==> src/rtl/pc_pkg.sv <==
// Shared types and defaults for the fetch-stage program-counter unit.
package pc_pkg;

    localparam int DEF_XLEN = 32;
    localparam int DEF_INC  = 4;

    typedef enum logic [2:0] {
        SEL_HOLD,
        SEL_INC,
        SEL_BR,
        SEL_JMP,
        SEL_RET
    } pc_sel_e;

    // Return-address-stack operation request; push+pop together is a swap.
    typedef struct packed {
        logic push;
        logic pop;
    } ras_req_t;

endpackage

==> src/rtl/ras_stack.sv <==
// Circular return-address stack: push/pop/swap with sticky over/underflow flags.
module ras_stack
    import pc_pkg::*;
#(
    parameter int XLEN  = DEF_XLEN,
    parameter int DEPTH = 4
) (
    input  logic                     CLK,
    input  logic                     reset,
    input  ras_req_t                 req,
    input  logic [XLEN-1:0]          push_data,
    output logic [XLEN-1:0]          top,
    output logic                     empty,
    output logic [$clog2(DEPTH):0]   count,
    output logic                     overflow,
    output logic                     underflow
);

    localparam int PW = $clog2(DEPTH);
    localparam int CW = PW + 1;

    logic [XLEN-1:0] mem [DEPTH];
    logic [PW-1:0]   ptr;
    logic [PW-1:0]   top_idx;
    logic [PW-1:0]   wr_idx;
    logic            full;
    logic            swap;

    assign top_idx = ptr - PW'(1);
    assign top     = mem[top_idx];
    assign empty   = (count == '0);
    assign full    = (count == CW'(DEPTH));
    // A swap against an empty stack degrades to a plain push.
    assign swap    = req.push && req.pop && !empty;
    assign wr_idx  = swap ? top_idx : ptr;

    // Entry contents carry no reset; validity is tracked by count alone.
    always_ff @(posedge CLK) begin
        if (!reset && req.push)
            mem[wr_idx] <= push_data;
    end

    always_ff @(posedge CLK) begin
        if (reset) begin
            ptr       <= '0;
            count     <= '0;
            overflow  <= 1'b0;
            underflow <= 1'b0;
        end else begin
            case ({req.push, req.pop})
                2'b10: begin
                    ptr <= ptr + PW'(1);
                    if (full)
                        overflow <= 1'b1;
                    else
                        count <= count + CW'(1);
                end
                2'b01: begin
                    if (empty) begin
                        underflow <= 1'b1;
                    end else begin
                        ptr   <= top_idx;
                        count <= count - CW'(1);
                    end
                end
                2'b11: begin
                    if (empty) begin
                        ptr       <= ptr + PW'(1);
                        count     <= count + CW'(1);
                        underflow <= 1'b1;
                    end
                end
                default: ;
            endcase
        end
    end

endmodule

==> src/rtl/pc_unit.sv <==
// Fetch-stage PC register with increment/branch/jump/call/return sequencing
// and a small return-address stack.
module pc_unit
    import pc_pkg::*;
#(
    parameter int              XLEN      = DEF_XLEN,
    parameter logic [XLEN-1:0] RESET_VEC = '0,
    parameter int              INC       = DEF_INC,
    parameter int              RAS_DEPTH = 4
) (
    input  logic                        CLK,
    input  logic                        reset,
    input  logic                        stall,
    input  logic                        branch_taken,
    input  logic [XLEN-1:0]             branch_offset,
    input  logic                        jump,
    input  logic                        call,
    input  logic                        ret,
    input  logic [XLEN-1:0]             jump_target,
    output logic [XLEN-1:0]             pc,
    output logic [XLEN-1:0]             pc_plus_inc,
    output logic [$clog2(RAS_DEPTH):0]  ras_count,
    output logic                        ras_overflow,
    output logic                        ras_underflow
);

    pc_sel_e         sel;
    ras_req_t        ras_req;
    logic [XLEN-1:0] ras_top;
    logic            ras_empty;

    assign pc_plus_inc = pc + XLEN'(INC);

    // Stall gates the stack as well, so redirects during a stall leave no trace.
    assign ras_req.push = !stall && call;
    assign ras_req.pop  = !stall && ret;

    // ret on an empty stack falls back to the call target if one is present,
    // otherwise to sequential fetch.
    always_comb begin
        sel = SEL_INC;
        if (stall)                  sel = SEL_HOLD;
        else if (ret && !ras_empty) sel = SEL_RET;
        else if (ret && call)       sel = SEL_JMP;
        else if (ret)               sel = SEL_INC;
        else if (call || jump)      sel = SEL_JMP;
        else if (branch_taken)      sel = SEL_BR;
    end

    always_ff @(posedge CLK) begin
        if (reset) begin
            pc <= RESET_VEC;
        end else begin
            case (sel)
                SEL_INC: pc <= pc_plus_inc;
                SEL_BR:  pc <= pc + branch_offset;
                SEL_JMP: pc <= jump_target;
                SEL_RET: pc <= ras_top;
                default: pc <= pc;
            endcase
        end
    end

    ras_stack #(
        .XLEN  (XLEN),
        .DEPTH (RAS_DEPTH)
    ) u_ras (
        .CLK       (CLK),
        .reset     (reset),
        .req       (ras_req),
        .push_data (pc_plus_inc),
        .top       (ras_top),
        .empty     (ras_empty),
        .count     (ras_count),
        .overflow  (ras_overflow),
        .underflow (ras_underflow)
    );

endmodule
==> config.mk <==
export PLATFORM = ihp-sg13g2
export DESIGN_NAME = pc_unit
export DESIGN_NICKNAME = d
export VERILOG_FILES = /design/src/rtl/pc_pkg.sv /design/src/rtl/ras_stack.sv /design/src/rtl/pc_unit.sv
export SDC_FILE = /design/constraint.sdc
export NUM_CORES = 1
export LEC_CHECK = 0
export BUFFER_PORTS_ARGS = -buffer_cell sg13g2_buf_2
export CORE_MARGIN = 25
export CORE_UTILIZATION = 59
export DETAILED_ROUTE_END_ITERATION = 12
export PLACE_DENSITY = 0.93
export REMOVE_ABC_BUFFERS = 1
export SETUP_SLACK_MARGIN = 0.5
export SLEW_MARGIN = 5
export SYNTH_ARGS = -nofsm -noshare
export SYNTH_HDL_FRONTEND = slang
export SYNTH_SLANG_ARGS = --single-unit
==> constraint.sdc <==
create_clock -name CLK -period 2.8 [get_ports CLK]
set_clock_uncertainty 0.2 [all_clocks]
set_input_delay 0.28 -clock CLK [delete_from_list [all_inputs] [get_ports CLK]]
set_output_delay 0.28 -clock CLK [all_outputs]
set_load 0.1 [all_outputs]
== Yosys cells after proc, flatten, opt, wreduce, memory -nomap -nowiden ==
Memory sizes are Yosys's and may differ from the RTL's.
Index checks and enable logic that the tools add are counted.

* Add/sub/neg operators: 6
* $mul: 0
* Div/mod/pow operators: 0
* Magnitude comparators: 0
* Equality and inequality tests: 11
* Shifts and indexed selects: 0
* Multiplexer cells: 17
* Bitwise operators: 0
* Reduce and logical (&&, ||, !) cells: 19

{| class="wikitable"
|+ Operator list
! operator !! count
|-
| 32-bit case mux with 4 select lines || 1
|-
| 32-bit by 3-bit adder with 32-bit output, second input constant || 1
|-
| 32-bit adder || 1
|-
| 3-bit two-way mux || 5
|-
| 2-bit two-way mux || 7
|-
| 3-bit case mux with 3 select lines || 1
|-
| 1-bit logical AND || 7
|-
| 3-bit by 2-bit == test with 1-bit output, second input constant || 2
|-
| 3-bit == test, second input constant || 2
|-
| 2-bit case mux with 3 select lines || 1
|-
| 2-bit == test, second input constant || 2
|-
| 2-bit inequality test, second input constant || 2
|-
| 2-bit AND reduction || 2
|-
| 4-bit AND reduction || 1
|-
| 4-bit nonzero test || 1
|-
| 3-bit by 1-bit adder with 3-bit output, second input constant || 1
|-
| 3-bit by 1-bit == test with 1-bit output, second input constant || 1
|-
| 1-bit logical NOT || 3
|-
| 3-bit logical NOT || 1
|-
| 3-bit AND reduction || 1
|-
| 3-bit nonzero test || 1
|-
| 3-bit by 1-bit subtractor with 3-bit output, second input constant || 1
|-
| 2-bit by 1-bit adder with 2-bit output, second input constant || 1
|-
| 2-bit by 1-bit == test with 1-bit output, second input constant || 1
|-
| other kinds (5) || 6
|}

* Flip-flop bits (word level): 39
* Latch bits: 0
* Bits in writable memories: 128
* Memory bits (read-only): 0
* Bits of input ports: 71
* Memories: 1

{| class="wikitable"
|+ Memories
! memory !! depth !! bits a word !! rd ports !! clocked after Yosys merged registers in !! wr ports !! RTL line !! RTL
|-
| u_ras.mem || 4 || 32 || 1 || 0 || 1 || ras_stack.sv:22 || <nowiki>logic [XLEN-1:0] mem [DEPTH];</nowiki>
|}

== Logic depth before layout (Yosys ltp) ==
* Word-level depth: 8
* Mapped depth: 15
* Mapped depth without buffers: 11

== By module ==
A second synthesis with hierarchy kept.

* Cells, all modules: 962
* Area total of the unflattened synthesis: 18357.8 µm²

{| class="wikitable"
|+ By module, submodules not included
! module !! times used !! cells each !! area each (µm²) !! sequential area each (µm²)
|-
| ras_stack || 1 || 382 || 11091.4 || 6613.5
|-
| pc_unit || 1 || 580 || 7266.4 || 1567.6
|}

== Least setup slack after synthesis ==
No wires, ideal clock.

* Path type: reg-to-output
* From: register pc[5]
* To: output pc_plus_inc[29]
* Arrival: 2.460 ns
* Data required time: 2.320 ns
* Setup slack: -0.140 ns
* Cell stages (with the launch flop): 13
* Path through: dfrbpq_1 > buf_8 > and4_1 > buf_8 > nand4_1 > nor4_2 > nand3_1 > or3_1 > buf_4 > nor2_2 > nand4_1 > xnor2_1 > inv_1

* Word-level cells in the longest chain between the ends: 1

{| class="wikitable"
|+ RTL lines
! element !! RTL line !! RTL
|-
| start, declared || pc_unit.sv:20 || <nowiki>output logic [XLEN-1:0] pc,</nowiki>
|-
| start signal, assigned || pc_unit.sv:55 || <nowiki>SEL_INC: pc <= pc_plus_inc;</nowiki>
|-
| start signal, assigned || pc_unit.sv:56 || <nowiki>SEL_BR: pc <= pc + branch_offset;</nowiki>
|-
| start signal, assigned || pc_unit.sv:57 || <nowiki>SEL_JMP: pc <= jump_target;</nowiki>
|-
| 32-bit by 3-bit adder with 32-bit output || pc_unit.sv:32 || <nowiki>assign pc_plus_inc = pc + XLEN'(INC);</nowiki>
|-
| end, declared || pc_unit.sv:21 || <nowiki>output logic [XLEN-1:0] pc_plus_inc,</nowiki>
|}

No other way between the ends.

== Worst setup path in the final report ==
* From: register pc[3]
* To: output pc_plus_inc[26]

The elaborated chain is that of the path after synthesis.

==> results.md <==
Status:
- The flow ran to the end, but the final reports show violations.
- The checks that failed: max-fanout violations, negative setup slack.

GRT:
- The total routing resource utilization after global routing is roughly 14%.
- The total overflow left after global routing is 0.
- The first global-routing pass estimated between 80 and 90 mm of wire.
- The number of antenna violations at the first check in global routing is 0.
- The number of global-route vias before repair is between 10000 and 15000.
- The pin count of the biggest net entering global routing is 17.

Clock network:
- Clock-pin slew was measured on the worst setup and hold paths at 0.03 ns.
- The number of clock sinks is around 170.
- The cell at the root of the clock tree is sg13g2_buf_8.
- The clock latency on the worst-skew pair is roughly 0.39 ns.
- The number of buffers added by the clock tree synthesis step is 49.
- The TritonCTS clock tree is done.
- The largest buffer count on any clock path is 3.
- The CTS H-tree depth is 5.

Floorplan:
- The floorplan has 46 rows.
- The flow inserted 0 tap cells.
- The die covers 51900 um^2.
- The effective utilization at floorplan is 60.6%.
- The placeable core region is between 30000 and 40000 um^2.
- The die height is roughly 230 um.
- The number of top-level design ports is 140.
- The die is between 200 and 250 um wide.

Timing:
- The routed design could run at a clock period as short as 2.85 ns.
- The max-slew violation count was 0.
- Setup repair after global routing could not meet its margin everywhere.
- The number of max-fanout violations in the final report came to 1.
- Of the available clock period, the critical path in the final layout requires 102%.
- Setup violations remaining at the end of the flow were counted as 2.
- The relative max-transition margin is a little under 80%.
- The post-route worst setup slack is -0.0472 ns.
- Summed over all failing endpoints, the final setup total negative slack is -0.0549 ns.
- The pin slew with the least headroom to its limit is 0.557 ns.
- The final hold violation count is 0.
- Static timing analysis puts the maximum clock frequency at 351 MHz.

Place:
- The weighted congestion reported at the end of routability-driven placement is approximately 0.56.
- The quantity of I/O buffers inserted on ports is approximately 140.
- Including well taps, the total number of placed cells is 1500.
- The wire-length estimate of the detail-placed layout is approximately 35 mm.

Critical path:
- The critical register-to-register path startpoint is pc[3].
- Data on the critical path arrives at its endpoint at 2.37 ns.
- The class of the most critical setup path is reg -> out.
- STA classifies the critical path startpoint as a flip-flop.
- The worst register-to-register path has a depth of 20.
- In this run the critical register-to-register path is captured at pc[30].
- The biggest fanout along the worst timing path is 4.
- The slack of the worst reg-to-reg path is 0.05 ns.
- At the worst endpoint, the required time is 2.32 ns.
- STA classifies the critical path endpoint as an output pin.

Detailed routing:
- The number of vias in the routed layout is roughly 13000.
- The via count normalized by instance count is 7.58.
- The first routing iteration left approximately 1800 violations.
- For this block, the routed nets add up to ~67 mm of wire.
- The number of search-and-repair iterations in the first detailed-routing pass is 5.
- The detail route stage leaves a number of antenna-violating nets equal to 0.
- The DRC violation count after routing is 0.
- After detailed routing, the average wire length per cell comes to just under 40 um.

Yosys:
- The sequential element share of the synthesized area is a little over two fifths.
- The number of storage elements in the synthesis netlist is ~170.
- Yosys attributes the largest share of cell area to sg13g2_dfrbpq_1 44%, sg13g2_o21ai_1 7.9%, sg13g2_mux4_1 6.5%.
- Ranked by instance count, the synthesized netlist is headed by 167 x sg13g2_dfrbpq_1, 163 x sg13g2_o21ai_1, 142 x sg13g2_nand2_1.
- The mean area per synthesized cell is between 15 and 20 um^2.
- The share of Yosys cell area claimed by the top area cell type is between 40% and 50%.
- Synthesis instantiated 35 different standard cells from the library.
- After synthesis the cells add up to approximately 19000 um^2.
- The number of standard cells after synthesis is around 1200.
- The number of warnings reported in the yosys synthesis log is 1.
- Summed over all instances, the cell type with the most area after synthesis is sg13g2_dfrbpq_1.
- Among all flip-flop cells after synthesis, the most frequent one is sg13g2_dfrbpq_1.
- In the post-synthesis netlist, the cell with the most instances is sg13g2_dfrbpq_1.

Power and ir drop:
- The static power due to leakage is ~610 nW.
- The highest ir drop seen on vdd is 4670 uV.
- The ratio of total power to cell area is about 310 nW/um^2.

Worst hold path:
- The endpoint of the worst hold-timing path is pc[29].
- The worst hold path depth is 5.
- The startpoint identified for the worst hold timing path is jump_target[29].
- The min-delay analysis places its worst path in the category in -> reg.

Finish:
- The repair_antennas step left the layout with diodes totalling 0.
- The proportion of layout cells with a drive suffix above 1 is between 10% and 20%.
- The area growth from synthesis to layout is 34.5%.
- The final non-filler cell total is between 1500 and 2000.
- The final layout contains about 1800 nets.

Run:
- Max-cap violations in this run came to 0.
cell type report:
cell class                      count  area [um^2]
Multi-Input combinational cell    845         9440
Clock buffer                       49         1500
Clock inverter                      7         38.1
Fill cell                         954         5700
Timing Repair Buffer              400         4300
Inverter                           66          396
Sequential cell                   167         8200
Tie cell                          167         1210
what timing repair did:
item	4_1_cts	5_1_grt
pin swaps	41	57
setup endpoints to repair	86	112
endpoints found under the hold margin	10	0
setup buffers	65	67
gates resized for setup	53	104
hold buffers	13	0
critical path: stages (launching register included):
cell and delay, ns:
sg13g2_dfrbpq_2 0.21, sg13g2_and4_1 0.18, sg13g2_nand4_1 0.09, sg13g2_buf_2 0.11, sg13g2_nor4_2 0.22, sg13g2_nand3_1 0.12
sg13g2_buf_2 0.12, sg13g2_or3_2 0.23, sg13g2_nor2_2 0.12, sg13g2_buf_2 0.12, sg13g2_buf_1 0.09, sg13g2_xnor2_1 0.15
sg13g2_inv_2 0.10, sg13g2_buf_16 0.11
layout by cell type (no fill, tap or decap), drive strengths merged, types with 12 or more instances in the layout:
cell type,count
inv,73
nor2,99
or2,14
dfrbpq,167
xor2,26
and2,12
tiehi,167
a221oi,44
or3,13
a21oi,93
nand4,13
mux4,32
dlygate4sd3,13
nand2,142
buf,436
a22oi,17
xnor2,58
o21ai,163
nor3,34
nand3,19
nand2b,15
worst max-delay path by stage:
stage	slack, ns	end	depth (start not counted)	startpoint
after floorplan	-1.09	u_ras.mem[0][0]	7	u_ras.count[0]
after global placement	0.19	pc[31]	12	branch_offset[11]
after detailed placement	0.0005	pc[31]	12	branch_offset[11]
after CTS	0.16	pc_plus_inc[29]	12	pc[5]
after global routing	-0.12	pc_plus_inc[26]	13	pc[2]
final	-0.05	pc_plus_inc[26]	13	pc[3]
cells by family after synthesis:
| family | count (synthesis) | synth area share, % |
|---|---|---|
| xor+xnor | 84 | 6.54 |
| mux | 42 | 7.51 |
| simple gates | 392 | 17.7 |
| flops | 167 | 43.9 |
| other cells | 1 | 0.0389 |
| compound gates | 327 | 17.5 |
| buf+inv | 175 | 6.78 |
state kept, by name, indices dropped and copies added, names as in the netlist:
signal and count:
pc 32, u_ras.count 3, u_ras.mem 128, u_ras.overflow 1, u_ras.ptr 2, u_ras.underflow 1
where the power goes:
group | switching [W] | internal [W]
combinational | 0.000921 | 0.000535
sequential | 0.000175 | 0.00366
clock | 0.000904 | 0.00171
total | 0.00200 | 0.00590
metrics by stage:
| stage | hold WS [ns] | util, % | setup WS [ns] | instance area, um^2 | power (W) |
|---|---|---|---|---|---|
| 2_1_floorplan | 0.0622 | - | -1.09 | 19000 | 0.00458 |
| 3_3_place_gp | 0.0704 | 69.9 | 0.186 | 21500 | 0.00489 |
| 3_5_place_dp | 0.0766 | 69.9 | 0.000451 | 21500 | 0.00495 |
| 4_1_cts | 0.0114 | 77.8 | 0.163 | 24000 | 0.00755 |
| 5_1_grt | 0.0101 | 81.5 | -0.123 | 25100 | 0.00806 |
| 6_report | 0.0343 | 81.5 | -0.0472 | 25100 | 0.00790 |
per-layer routing:
| layer | up-vias | global-route usage, % | routed length [um] |
|---|---|---|---|
| Metal3 | 1691 | 19.1 | 24800 |
| Metal5 | - | 0 | 358 |
| Metal1 | 5155 | - | - |
| Metal4 | 66 | 2.53 | 14200 |
| Metal2 | 5978 | 35.0 | 27300 |
(Power assumes the default switching activity.)
